$ cat config.mk
export PLATFORM = asap7
export DESIGN_NAME = dmem_port_arbiter
export DESIGN_NICKNAME = d
export VERILOG_FILES = /design/src/rtl/dmem_port_arbiter.sv
export SDC_FILE = /design/constraint.sdc
export NUM_CORES = 1
export LEC_CHECK = 0
export BUFFER_PORTS_ARGS = -buffer_cell BUFx2_ASAP7_75t_R
export CORE_ASPECT_RATIO = 0.5
export CORE_MARGIN = 2.5
export CORE_UTILIZATION = 43
export CORNER = BC
export CTS_CLUSTER_SIZE = 20
export DETAILED_ROUTE_END_ITERATION = 16
export HOLD_SLACK_MARGIN = 10.0
export PLACE_DENSITY = 0.89
export REMOVE_ABC_BUFFERS = 1
export SETUP_SLACK_MARGIN = 40.0
export SLEW_MARGIN = 20
export SYNTH_ARGS = -nofsm -noshare
export SYNTH_HDL_FRONTEND = slang
export SYNTH_SLANG_ARGS = --single-unit
$ cat constraint.sdc
# times in ps, capacitances in fF
create_clock -name clk_i -period 275 [get_ports clk_i]
set_input_delay 13.75 -clock clk_i [delete_from_list [all_inputs] [get_ports clk_i]]
set_output_delay 13.75 -clock clk_i [all_outputs]
set_load 5 [all_outputs]
$ cat src/rtl/dmem_port_arbiter.sv
// Arbitrates the single D-MEM port between the pipeline MEM stage and a loader master.
// Optional DMEM_ARB_STATS_EN adds stall_cnt_o / grant_cnt_o statistics outputs.
module dmem_port_arbiter #(
    parameter int DBITS    = 32,
    parameter int MAX_WAIT = 4,
    parameter int WAITBITS = 3
) (
    input  logic             clk_i,
    input  logic             rst_n_i,
    input  logic             pipe_valid_i,
    input  logic             pipe_we_i,
    input  logic [DBITS-1:0] pipe_addr_i,
    input  logic [DBITS-1:0] pipe_wdata_i,
    output logic [DBITS-1:0] pipe_rdata_o,
    output logic             pipe_stall_o,
    input  logic             ld_req_i,
    input  logic             ld_we_i,
    input  logic [DBITS-1:0] ld_addr_i,
    input  logic [DBITS-1:0] ld_wdata_i,
    output logic             ld_ack_o,
    output logic [DBITS-1:0] ld_rdata_o,
    output logic [DBITS-1:0] mem_addr_o,
    output logic             mem_we_o,
    output logic [DBITS-1:0] mem_wdata_o,
`ifdef DMEM_ARB_STATS_EN
    output logic [31:0]      stall_cnt_o,
    output logic [31:0]      grant_cnt_o,
`endif
    input  logic [DBITS-1:0] mem_rdata_i
);

    typedef enum logic [1:0] {
        IDLE   = 2'd0,
        LD_ACC = 2'd1,
        LD_ACK = 2'd2
    } state_t;

    localparam logic [WAITBITS-1:0] MAX_W = WAITBITS'(MAX_WAIT);

    state_t              state_q, state_d;
    logic [WAITBITS-1:0] wait_cnt_q, wait_cnt_d;
    logic                ld_ack_q, ld_ack_d;
    logic [DBITS-1:0]    ld_rdata_q, ld_rdata_d;
    logic                sel_ld;

    always_ff @(posedge clk_i or negedge rst_n_i) begin
        if (!rst_n_i) begin
            state_q    <= IDLE;
            wait_cnt_q <= '0;
            ld_ack_q   <= 1'b0;
            ld_rdata_q <= '0;
        end else begin
            state_q    <= state_d;
            wait_cnt_q <= wait_cnt_d;
            ld_ack_q   <= ld_ack_d;
            ld_rdata_q <= ld_rdata_d;
        end
    end

    always_comb begin
        state_d    = state_q;
        wait_cnt_d = wait_cnt_q;
        ld_ack_d   = 1'b0;
        ld_rdata_d = ld_rdata_q;
        case (state_q)
            IDLE: begin
                if (!ld_req_i) begin
                    wait_cnt_d = '0;
                end else if (pipe_valid_i && (wait_cnt_q != MAX_W)) begin
                    wait_cnt_d = wait_cnt_q + WAITBITS'(1);
                end
                if (ld_req_i && (!pipe_valid_i || (wait_cnt_q == MAX_W))) begin
                    state_d = LD_ACC;
                end
            end
            LD_ACC: begin
                // The loader access completes at this edge; the ack covers the following cycle.
                ld_rdata_d = mem_rdata_i;
                ld_ack_d   = 1'b1;
                wait_cnt_d = '0;
                state_d    = LD_ACK;
            end
            LD_ACK: begin
                wait_cnt_d = '0;
                state_d    = IDLE;
            end
            default: begin
                wait_cnt_d = '0;
                state_d    = IDLE;
            end
        endcase
    end

    always_comb begin
        sel_ld       = (state_q == LD_ACC);
        mem_addr_o   = sel_ld ? ld_addr_i  : pipe_addr_i;
        mem_wdata_o  = sel_ld ? ld_wdata_i : pipe_wdata_i;
        mem_we_o     = sel_ld ? ld_we_i    : (pipe_valid_i & pipe_we_i);
        pipe_stall_o = sel_ld & pipe_valid_i;
        pipe_rdata_o = mem_rdata_i;
        ld_ack_o     = ld_ack_q;
        ld_rdata_o   = ld_rdata_q;
    end

`ifdef DMEM_ARB_STATS_EN
    logic [31:0] stall_cnt_q, stall_cnt_d;
    logic [31:0] grant_cnt_q, grant_cnt_d;

    always_ff @(posedge clk_i or negedge rst_n_i) begin
        if (!rst_n_i) begin
            stall_cnt_q <= '0;
            grant_cnt_q <= '0;
        end else begin
            stall_cnt_q <= stall_cnt_d;
            grant_cnt_q <= grant_cnt_d;
        end
    end

    always_comb begin
        stall_cnt_d = stall_cnt_q + (pipe_stall_o ? 32'd1 : 32'd0);
        grant_cnt_d = grant_cnt_q +
                      (((state_q == IDLE) && (state_d == LD_ACC)) ? 32'd1 : 32'd0);
    end

    assign stall_cnt_o = stall_cnt_q;
    assign grant_cnt_o = grant_cnt_q;
`endif

endmodule
==> results of run 1 <==
-- synth_stat cells --
cell and number:
OR4x1_ASAP7_75t_R 1, BUFx4f_ASAP7_75t_R 5, OA211x2_ASAP7_75t_R 2, INVx1_ASAP7_75t_R 39, NOR2x1_ASAP7_75t_R 1, NAND2x2_ASAP7_75t_R 1
TIEHIx1_ASAP7_75t_R 1, INVx3_ASAP7_75t_R 1, DFFASRHQNx1_ASAP7_75t_R 38, AND3x1_ASAP7_75t_R 100, BUFx2_ASAP7_75t_R 50, AO21x2_ASAP7_75t_R 37
BUFx6f_ASAP7_75t_R 4, INVx2_ASAP7_75t_R 1, OR3x1_ASAP7_75t_R 2, OA21x2_ASAP7_75t_R 3, AO31x2_ASAP7_75t_R 1, BUFx3_ASAP7_75t_R 4
AO21x1_ASAP7_75t_R 60
-- placed cells by master (no fill, tap or decap) --
| cell | Yosys | final |
|---|---|---|
| AND3x1_ASAP7_75t_R | 100 | 100 |
| NOR2x1_ASAP7_75t_R | 1 | 1 |
| BUFx6f_ASAP7_75t_R | 4 | 1 |
| BUFx8_ASAP7_75t_R | 0 | 2 |
| DFFASRHQNx1_ASAP7_75t_R | 38 | 38 |
| OR3x1_ASAP7_75t_R | 2 | 2 |
| AO21x1_ASAP7_75t_R | 60 | 60 |
| OR4x1_ASAP7_75t_R | 1 | 1 |
| OA21x2_ASAP7_75t_R | 3 | 3 |
| AO31x2_ASAP7_75t_R | 1 | 1 |
| BUFx2_ASAP7_75t_R | 50 | 365 |
| AO21x2_ASAP7_75t_R | 37 | 37 |
| INVx2_ASAP7_75t_R | 1 | 1 |
| BUFx3_ASAP7_75t_R | 4 | 5 |
| NAND2x2_ASAP7_75t_R | 1 | 1 |
| NAND2x1_ASAP7_75t_R | 0 | 1 |
| BUFx16f_ASAP7_75t_R | 0 | 1 |
| INVx1_ASAP7_75t_R | 39 | 39 |
| TIEHIx1_ASAP7_75t_R | 1 | 38 |
| BUFx12_ASAP7_75t_R | 0 | 1 |
| BUFx4_ASAP7_75t_R | 0 | 5 |
| INVx3_ASAP7_75t_R | 1 | 3 |
| BUFx4f_ASAP7_75t_R | 5 | 2 |
| OA211x2_ASAP7_75t_R | 2 | 2 |
-- per-layer routing --
| layer | up-vias | global-route usage, % | wire [um] |
|---|---|---|---|
| M7 | - | 0 | 0 |
| M6 | 8 | 1.19 | 23 |
| M5 | 12 | 11.1 | 381 |
| M4 | 242 | 9.27 | 414 |
| M3 | 646 | 20.7 | 939 |
| M2 | 2499 | 14.0 | 442 |
| M1 | 1836 | - | - |
-- registers in the layout (all words and copies together), names as in the netlist --
register,flops
state_q,2
wait_cnt_q,3
ld_ack_o,1
ld_rdata_o,32
-- worst paths after layout --
check | startpoint | end | slack [ps] | cells past startpoint
worst max-delay path | state_q[1] | mem_addr_o[19] | 44 | 4
worst min-delay path | rst_n_i | ld_rdata_o[31] | 12 | 3
worst max register to register | state_q[1] | wait_cnt_q[2] | 87 | 4
worst min register to register | ld_rdata_o[4] | ld_rdata_o[4] | 48 | 2
max in group asynchronous | rst_n_i | ld_rdata_o[11] | 230 | 3
min in group clk_i | pipe_valid_i | wait_cnt_q[0] | 13 | 4
-- per-stage QoR --
step	hold slack (ps)	TNS (ps)	cells	instance area, um2
floorplan	-3.15	-16798	325	37.0
global placement	39.1	0	675	60.6
detailed placement	39.1	0	675	60.6
CTS	10.0	0	753	66.7
global route	12.5	0	758	67.4
finish	12.0	0	758	67.4
-- critical path: cells and delay by family (launching register included) --
| kind | cells | cell delay [ps] |
|---|---|---|
| simple gates | 1 | 33 |
| compound gates | 1 | 22 |
| flops | 1 | 61 |
| buf+inv | 2 | 48 |
-- final cells by class --
class	instances	area [um2]	share of cell area [%]
Timing Repair Buffer	376	28.2	41.8
Multi-Input combinational cell	209	19.1	28.4
Sequential cell	38	14.4	21.4
Inverter	41	1.84	2.72
Tie cell	38	1.66	2.46
Tap cell	48	1.40	2.08
Clock buffer	6	0.685	1.02
Clock inverter	2	0.146	0.216
-- power breakdown --
| part | switching, mW | leakage, nW | total, mW | internal, mW |
|---|---|---|---|---|
| Sequential | 0.0160 | 4.28 | 0.238 | 0.222 |
| Combinational | 0.293 | 31.1 | 0.506 | 0.213 |
| Clock | 0.0752 | 0.631 | 0.139 | 0.0638 |
-- what timing repair did --
item,in CTS,in global routing
resized for setup,4,5
setup endpoints to repair,23,60
endpoints found under the hold margin,74,0
cloned,1,2
setup buffers,0,3
hold buffers,69,0
pin swaps,1,1
-- kinds of logic (layout without fill, tap and decap cells) --
family          count (synthesis)  after routing
compound gates                103            103
buf+inv                       104            425
other cells                     1             38
simple gates                  105            106
flops                          38             38
==> impl_results.md, run 1 <==
- Status: finished, final reports clean
- DRC violation count after routing: 0
- Area share of and/or/nand/nor cells after synthesis: ~23%
- Sequential fraction of the synthesis area: between 30% and 40%
- Layout-stage area growth over the synthesis result: 66.5%
- Number of failing setup endpoints in the final timing report: 0
- Highest clock rate: ~4.3 GHz
- Critical-path maximum fanout: 21
- Hpwl dp: around 1700 um
- Die area: 222 um2
- H-tree lvl count: 2
- Required time of the critical path: 261 ps
- Max-slew violations: 0
- Antenna Cells: 0
- Insertion delay of the later-clocked pin in the worst-skew pair: approximately 42 ps
- First-iteration detailed-routing DRC count: 147
- Data arrival at the endpoint of the critical path: about 220 ps
- Critical Path Slowest Stage Cell: DFFASRHQNx1_ASAP7_75t_R
- Area share of fa/ha/maj cells after synthesis: 0%
- Largest buffer count on any clock path: 2
- CTS clock-pin slew for the worst setup and hold paths: roughly 20 ps
- Static Leakage: 36.0 nW
- Post-synthesis cell area: 40.5 um2
- Setup slack at placement: just over 80 ps
- Final Routed Wirelength: about 2200 um
- Total gr overflow: 0
- Fraction of synthesized cell area taken by the top area cell type: 35.6%
- Global-route wire length before repair: around 3000 um
- Post-DR wirelength/cell: 2.91 um
- Register bit total from synthesis: 38
- Syn Area/Cell: 0.115 um2
- Fraction of final layout cells with drive strength greater than 1: between 60 and 70%
- Largest stage delay, worst path: between 60 and 70 ps
- Remaining max-slew budget at the tightest pin: between 50% and 60%
- Height of the die: between 10 and 15 um
- Number of max-capacitance violations reported: 0
- Initial cell density of the core: between 40% and 50%
- Number of hold violations in the final report: 0
- Count of mapped cells out of synthesis: between 300 and 400
- Ports: 297
- Series of cell instances along the critical path: NAND2x2, BUFx4f, AO21x2, BUFx2
- Hold WC Path Type: in -> async
- Sum of internal, switching and leakage power: approximately 0.88 mW
- Nets: slightly below 900
- Critical setup path kind: reg -> out
- Number of distinct library cells after synthesis: 19
- Vias/cell: ~6.9
- Router iterations before antenna repair: 4
- Setup repair after global routing missed its margin: false
- Final weighted congestion in routability-driven placement: approximately 0.63
- Xor and xnor fraction of the mapped netlist area: 0%
- Crit path setup slack, layout: 43.6 ps
- Nature of the critical path endpoint: output pin
- TritonCTS Buffers: 5
- Vias in the first global route: between 4000 and 5000
- Core Footprint: slightly below 90 um2
- Maximum number of pins on one net before global-route repair: 99
- FP Rows: 24
- Worst ir drop on vdd: between 0.004 and 0.005 V
- P per Cell Area: 13100 nW/um2
- Sort of element at the start of the critical path: flip-flop
- Synth area leaders: DFFASRHQNx1_ASAP7_75t_R, AND3x1_ASAP7_75t_R, AO21x1_ASAP7_75t_R
- Final standard cell utilization of the core: between 70% and 80%
- Number of clock sinks seen by CTS: 38
- Compound-Gate Fraction of Synth Area: between 20% and 30%
- Largest family of logic cells by synthesized area: compound AO/OA/AOI/OAI gates
- Post-layout minimum cycle time: 231 ps
- Yosys warning total: 1
- Clock tree from TritonCTS: done
- Number of nets with antenna violations after routing: 0
- Clk Tree Root Cell: BUFx4_ASAP7_75t_R
- Number of fill cells: ~420
- Input/output buffers: 296
- Tightest Pin Transition: 131 ps
- Skew final: 2.74 ps
- Final clock period utilization by the worst path: between 80% and 90%
- Cell accounting for the most synthesized area: DFFASRHQNx1_ASAP7_75t_R
- Overall routing resource usage: 11.1%
- Vias post-DR: 5243
- DIE WIDTH: ~19 um
(Power assumes the default switching activity.)
==> run 2: changes to the inputs <==
--- a/config.mk
+++ b/config.mk
@@ -8,12 +8,12 @@
 export BUFFER_PORTS_ARGS = -buffer_cell BUFx2_ASAP7_75t_R
 export CORE_ASPECT_RATIO = 0.5
 export CORE_MARGIN = 2.5
-export CORE_UTILIZATION = 43
+export CORE_UTILIZATION = 40
 export CORNER = BC
 export CTS_CLUSTER_SIZE = 20
 export DETAILED_ROUTE_END_ITERATION = 16
 export HOLD_SLACK_MARGIN = 10.0
-export PLACE_DENSITY = 0.89
+export PLACE_DENSITY = 0.83
 export REMOVE_ABC_BUFFERS = 1
 export SETUP_SLACK_MARGIN = 40.0
 export SLEW_MARGIN = 20
==> constraint.sdc (replaced) <==
# times in ps, capacitances in fF
create_clock -name clk_i -period 230 [get_ports clk_i]
set_input_delay 11.5 -clock clk_i [delete_from_list [all_inputs] [get_ports clk_i]]
set_output_delay 11.5 -clock clk_i [all_outputs]
set_load 5 [all_outputs]
==> run 2 against run 1 <==
Against the previous run:
- utilization is 0.30 points higher
- combinational power is 32% higher
- first-iteration DRC count is 12% higher
- sequential power is 19% higher
- global-route usage is 0.72 points lower
- setup slack worse by 24 ps
- critical endpoint is now mem_wdata_o[25]
==> impl_results.md, run 2 (synthesized netlist as in run 1, its figures left out) <==
- TritonCTS Buffers: 5 (unchanged)
- Number of nets with antenna violations after routing: 0 (unchanged)
- Switching Share: 40.7% (-2.9 points)
- Number of max-capacitance violations reported: 0 (unchanged)
- Largest buffer count on any clock path: 2 (unchanged)
- Antenna Cells: 0 (unchanged)
- Maximum number of pins on one net before global-route repair: 56 (-43%)
- Initial cell density of the core: 42.4% (-3.3 points)
- Largest register FFs: 32 (unchanged)
- Setup_tns: 0 ps (unchanged)
- Total gr overflow: 0 (unchanged)
- DRT M2 WL: 489 um (+11%)
- Max-slew violations: 0 (unchanged)
- Input/output buffers: 296 (unchanged)
- Clock tree from TritonCTS: done
- Layout-stage area growth over the synthesis result: 80.3%
- Int Pwr: 0.675 mW (+35%)
- Critical-path maximum fanout: 27 (+29%)
- Final non-filler cell area: 73.0 um2 (+8.3%)
- Crit Reg-Reg Endpoint: ld_rdata_o[2]
- Hold WC Path Type: in -> reg
- Start of the worst register-to-register path: state_q[0]
- Part of the power in combinational logic: 58.6% (+1.3 points)
- FP Rows: 25 (+4.2%)
- Fraction of final layout cells with drive strength greater than 1: 61.5% (+0.95 points)
- Remaining max-slew budget at the tightest pin: 62.9% (+3.8 points)
- Data arrival at the endpoint of the critical path: 199 ps (-18 ps)
- CTS clock-pin slew for the worst setup and hold paths: 17 ps (-3 ps)
- Insertion delay of the later-clocked pin in the worst-skew pair: 42 ps (about the same)
- Final clock period utilization by the worst path: just over 90%
- Core Footprint: 95.5 um2 (+7.9%)
- Ports: 297 (unchanged)
- Post-DR wirelength/cell: 2.83 um (-2.4%)
- DIE WIDTH: 19.2 um (+2.7%)
- Sequential share of power: 24.8% (-2.1 points)
- Setup repair after global routing missed its margin: true
- Vias post-DR: 5197 (-0.88%)
- First-iteration detailed-routing DRC count: 165 (+12%)
- Sort of element at the start of the critical path: flip-flop
- Register-to-Register Setup Slack: 62 ps (-25 ps)
- Number of hold violations in the final report: 0 (unchanged)
- Tightest Pin Transition: 119 ps (-12.2 ps)
- Hpwl dp: 1630 um (-2.4%)
- M4 Wirelength: 408 um (-1.4%)
- Area taken by flip-flops and latches: 14.4 um2 (unchanged)
- Worst ir drop on vdd: 0.00481 V (+15%)
- Final Routed Wirelength: 2200 um (-0.23%)
- Die area: 233 um2 (+4.9%)
- Capturing element of the worst setup path: mem_wdata_o[25]
- Clk Tree Root Cell: BUFx4_ASAP7_75t_R
- DRC violation count after routing: 0 (unchanged)
- Crit path launch: state_q[0]
- Most common cell after layout, fill and taps aside: BUFx2_ASAP7_75t_R
- Highest clock rate: 4.74 GHz
- Critical setup path kind: reg -> out
- Total net switching power: 0.463 mW (+20%)
- Final weighted congestion in routability-driven placement: 0.568 (-10%)
- Vias in the first global route: 4945 (-0.54%)
- Logic depth of the worst register-to-register path: 5 (+1)
- Post-place instance area: 60.8 um2 (+0.29%)
- Status: finished, final reports clean
- Vias/cell: 6.71 (-3.1%)
- Nets: 890 (+1.7%)
- Global-route wire length before repair: 2960 um (unchanged)
- Skew final: 1.84 ps (-0.900 ps)
- Final standard cell utilization of the core: 76.5% (+0.30 points)
- Number of fill cells: 424 (+0.71%)
- Commonest cells after routing, fill and taps aside: BUFx2_ASAP7_75t_R, AND3x1_ASAP7_75t_R, AO21x1_ASAP7_75t_R, BUFx3_ASAP7_75t_R, INVx1_ASAP7_75t_R
- Number of clock sinks seen by CTS: 38 (unchanged)
- M3 wirelength from detailed routing: 922 um (-1.8%)
- Multi-input gate area: 19.1 um2 (-0.46%)
- Power share of the clock group: 16.6% (+0.9 points)
- P per Cell Area: 15600 nW/um2 (+19%)
- Nature of the critical path endpoint: output pin
- Overall routing resource usage: 10.4% (-0.72 points)
- Height of the die: 12.1 um (+2.1%)
- H-tree lvl count: 2 (unchanged)
- Required time of the critical path: 219 ps (-43 ps)
- Post-layout minimum cycle time: ~210 ps
- Static Leakage: 43.6 nW (+21%)
- Router iterations before antenna repair: 4 (unchanged)
- Number of failing setup endpoints in the final timing report: 0 (unchanged)
[run 2: through the flow]
step | hold slack [ps] | instances | power [mW] | setup slack, ps
after global routing | 11.0 | 775 | 1.17 | 14.7
after detailed placement | 37.1 | 677 | 0.855 | 52.1
after floorplan | -5.40 | 325 | 0.618 | -220
final | 12.2 | 775 | 1.14 | 19.2
after global placement | 36.9 | 677 | 0.852 | 51.9
after CTS | 10.4 | 766 | 1.11 | 27.1
[run 2: area by class of cell]
class	instances	share of cell area [%]
tie cells	38	2.28
multi-input cells	208	26.1
clock inverters	1	0.120
well taps	50	2.00
clock buffers	7	1.26
inverters	41	2.58
flip-flops and latches	38	19.7
repair buffers	392	46.0
[run 2: critical path, cell delays in order (launching register included)]
cell and delay (ps):
DFFASRHQNx1_ASAP7_75t_R 50, INVx3_ASAP7_75t_R 16, NAND2x2_ASAP7_75t_R 11, BUFx3_ASAP7_75t_R 17, BUFx12f_ASAP7_75t_R 16, AO21x1_ASAP7_75t_R 20
BUFx3_ASAP7_75t_R 18
[run 2: worst min-delay path by stage]
stage / slack [ps] / cells past startpoint / startpoint / to
2_1_floorplan: -5 / 0 / rst_n_i / ld_ack_o
3_3_place_gp: 37 / 3 / mem_rdata_i[29] / ld_rdata_o[29]
3_5_place_dp: 37 / 3 / mem_rdata_i[27] / ld_rdata_o[27]
4_1_cts: 10 / 4 / mem_rdata_i[8] / ld_rdata_o[8]
5_1_grt: 11 / 4 / mem_rdata_i[8] / ld_rdata_o[8]
6_report: 12 / 4 / mem_rdata_i[8] / ld_rdata_o[8]
[run 2: power groups by stage]
stage	combinational [mW]	sequential [mW]	clock, mW
CTS	0.636	0.282	0.190
global placement	0.565	0.287	0
global route	0.688	0.285	0.196
detailed placement	0.567	0.288	0
floorplan	0.322	0.296	0
finish	0.667	0.283	0.189
[run 2: what timing repair did]
action | in CTS | in global routing
setup buffers | 5 | 3
pin swaps | 17 | 20
hold buffers | 70 | 0
endpoints found under the hold margin | 74 | 0
cloned | 6 | 6
resized for setup | 96 | 56
endpoints found under the setup margin | 66 | 66
[run 2: per-layer routing]
| metal | part of all wire, % | GRT usage (%) | vias to the layer above |
|---|---|---|---|
| M3 | 42 | 18.6 | 608 |
| M2 | 22 | 14.4 | 2483 |
| M5 | 17 | 10.7 | 0 |
| M6 | 0 | 0 | 0 |
| M1 | - | - | 1865 |
| M7 | 0 | 0 | - |
| M4 | 19 | 8.39 | 241 |
==> run 3: changes to the inputs <==
==> constraint.sdc (replaced) <==
# times in ps, capacitances in fF
create_clock -name clk_i -period 212 [get_ports clk_i]
set_input_delay 10.6 -clock clk_i [delete_from_list [all_inputs] [get_ports clk_i]]
set_output_delay 10.6 -clock clk_i [all_outputs]
set_load 5 [all_outputs]
==> run 3 against run 2 <==
Against the previous run:
- flip-flop and latch count is the same
- clock skew is 0.14 ps lower
- non-clock buffer count did not move
- sequential share of layout area increased by 0.17 points
- via count decreased by 0.29%
- setup slack worse by 16 ps
- utilization decreased by 0.64 points
- combinational power up 7.6%
- worst hold slack improved by 0.093 ps
- count of clock-buffer cells in the layout is 1 higher
- first-iteration DRC count rose by 16%
- critical path depth unchanged
- critical path type unchanged
- critical endpoint is now mem_addr_o[17]
- largest cell class unchanged
==> impl_results.md, run 3 (synthesized netlist as in run 1, its figures left out) <==
- Register-to-Register Setup Slack: 43 ps (-19 ps)
- Insertion delay of the later-clocked pin in the worst-skew pair: 41 ps (about the same)
- Final standard cell utilization of the core: 75.8% (-0.64 points)
- Number of clock sinks seen by CTS: 38 (unchanged)
- H-tree lvl count: 2 (unchanged)
- Skew final: 1.70 ps (-0.142 ps)
- Post-layout minimum cycle time: about 210 ps
- Maximum number of pins on one net before global-route repair: 42 (-25%)
- Required time of the critical path: 201 ps (-17 ps)
- Ports: 297 (unchanged)
- Nature of the critical path endpoint: output pin
- DRT M2 WL: 469 um (-4.1%)
- First-iteration detailed-routing DRC count: 192 (+16%)
- Max-slew violations: 0 (unchanged)
- Static Leakage: 43.2 nW (-0.77%)
- Tightest Pin Transition: 128 ps (+9.39 ps)
- Crit path setup slack, layout: 3.25 ps (-15.9 ps)
- Commonest cells after routing, fill and taps aside: BUFx2_ASAP7_75t_R, AND3x1_ASAP7_75t_R, AO21x1_ASAP7_75t_R, BUFx3_ASAP7_75t_R, INVx1_ASAP7_75t_R
- Core Footprint: 95.5 um2 (unchanged)
- Final non-filler cell area: 72.4 um2 (-0.84%)
- Final clock period utilization by the worst path: just under 100%
- Remaining max-slew budget at the tightest pin: 60.0% (-2.9 points)
- FP Rows: 25 (unchanged)
- Die area: 233 um2 (unchanged)
- Height of the die: 12.1 um (unchanged)
- Number of max-capacitance violations reported: 0 (unchanged)
- Nets: 890 (unchanged)
- Worst ir drop on vdd: 0.00577 V (+20%)
- Final Routed Wirelength: 2230 um (+1.5%)
- Highest clock rate: around 4.8 GHz
- Most common cell after layout, fill and taps aside: BUFx2_ASAP7_75t_R
- Post-DR wirelength/cell: 2.88 um (+1.5%)
- Crit Reg-Reg Endpoint: ld_rdata_o[22]
- Hpwl dp: 1630 um (-0.33%)
- M3 wirelength from detailed routing: 980 um (+6.3%)
- Final weighted congestion in routability-driven placement: 0.552 (-2.8%)
- Clk Tree Root Cell: BUFx4_ASAP7_75t_R
- P per Cell Area: 17000 nW/um2 (+9.1%)
- Clock tree from TritonCTS: done
- Critical setup path kind: reg -> out
- Number of fill cells: 445 (+5.0%)
- Logic depth of the worst register-to-register path: 6 (+1)
- Number of failing setup endpoints in the final timing report: 0 (unchanged)
- CTS clock-pin slew for the worst setup and hold paths: 17 ps (about the same)
- Input/output buffers: 296 (unchanged)
- Setup repair after global routing missed its margin: true
- Vias in the first global route: 4829 (-2.3%)
- Global-route wire length before repair: 2880 um (-2.7%)
- Hold slack: 12.3 ps (+0.0932 ps)
- Router iterations before antenna repair: 4 (unchanged)
- Antenna Cells: 0 (unchanged)
- TritonCTS Buffers: 5 (unchanged)
- M4 Wirelength: 402 um (-1.5%)
- DIE WIDTH: 19.2 um (unchanged)
- Setup_tns: 0 ps (unchanged)
- Vias/cell: 6.69 (-0.29%)
- DRC violation count after routing: 0 (unchanged)
- Start of the worst register-to-register path: state_q[0]
- Overall routing resource usage: 10.2% (-0.21 points)
- Initial cell density of the core: 42.4% (unchanged)
- Largest register FFs: 32 (unchanged)
- Number of nets with antenna violations after routing: 0 (unchanged)
- Status: finished, final reports clean
- Largest buffer count on any clock path: 2 (unchanged)
- Total gr overflow: 0 (unchanged)
- Layout-stage area growth over the synthesis result: 78.8%
- Data arrival at the endpoint of the critical path: 198 ps (about the same)
- Number of hold violations in the final report: 0 (unchanged)
- Setup slack at placement: 39.6 ps (-12.6 ps)
- Post-place instance area: 61.0 um2 (+0.29%)
- Post-placement cell count: 679 (+0.30%)
- Vias post-DR: 5182 (-0.29%)
- Hold WC Path Type: in -> async
- Sort of element at the start of the critical path: flip-flop
- Sum of internal, switching and leakage power: 1.23 mW (+8.2%)
- Critical-path maximum fanout: 9 (-67%)
- Fraction of final layout cells with drive strength greater than 1: 61.5% (unchanged)
- Non-filler cells in the finished layout: 775 (unchanged)
==> run 3: worst max-delay path by stage <==
stage / start / end / cells after the start
floorplan: state_q[1] / mem_we_o / 3
global placement: state_q[0] / mem_we_o / 6
detailed placement: state_q[0] / mem_we_o / 6
CTS: state_q[0] / mem_addr_o[25] / 5
global route: state_q[0] / mem_addr_o[29] / 6
finish: state_q[0] / mem_addr_o[17] / 6
==> run 3: worst max-delay path, cell delays in order (launching register included) <==
cell and delay, ps:
DFFASRHQNx1_ASAP7_75t_R 50, INVx3_ASAP7_75t_R 14, NAND2x2_ASAP7_75t_R 18, BUFx6f_ASAP7_75t_R 20, BUFx12f_ASAP7_75t_R 16, AO21x2_ASAP7_75t_R 17
BUFx4f_ASAP7_75t_R 15
==> run 3: report_power, final <==
part	switching (mW)	leakage (nW)	total (mW)	internal, mW
clock	0.0897	0.805	0.205	0.115
sequential	0.0199	4.28	0.308	0.288
combinational	0.392	38.1	0.718	0.326
total	0.502	43.2	1.23	0.729
==> run 3: layout make-up <==
class / instances / area, um2 / area share [%]
Timing Repair Buffer: 392 / 33.0 / 45.6
Multi-Input combinational cell: 208 / 19.1 / 26.3
Sequential cell: 38 / 14.4 / 19.9
Inverter: 41 / 1.85 / 2.56
Tie cell: 38 / 1.66 / 2.30
Tap cell: 50 / 1.46 / 2.01
Clock buffer: 8 / 0.991 / 1.37
==> run 3: routing by layer <==
metal  track usage (%)  part of all wire (%)
M2                13.4                    21
M3                18.7                    44
M7                   0                     0
M6                   0                     0
M5                10.8                    17
M4                8.18                    18
==> run 3: timing repair <==
item | 4_1_cts | 5_1_grt
setup buffers | 2 | 8
setup endpoints to repair | 66 | 66
resized for setup | 19 | 112
gates cloned | 1 | 7
hold buffers | 70 | 0
hold endpoints to repair | 74 | 0
pin swaps | 0 | 30
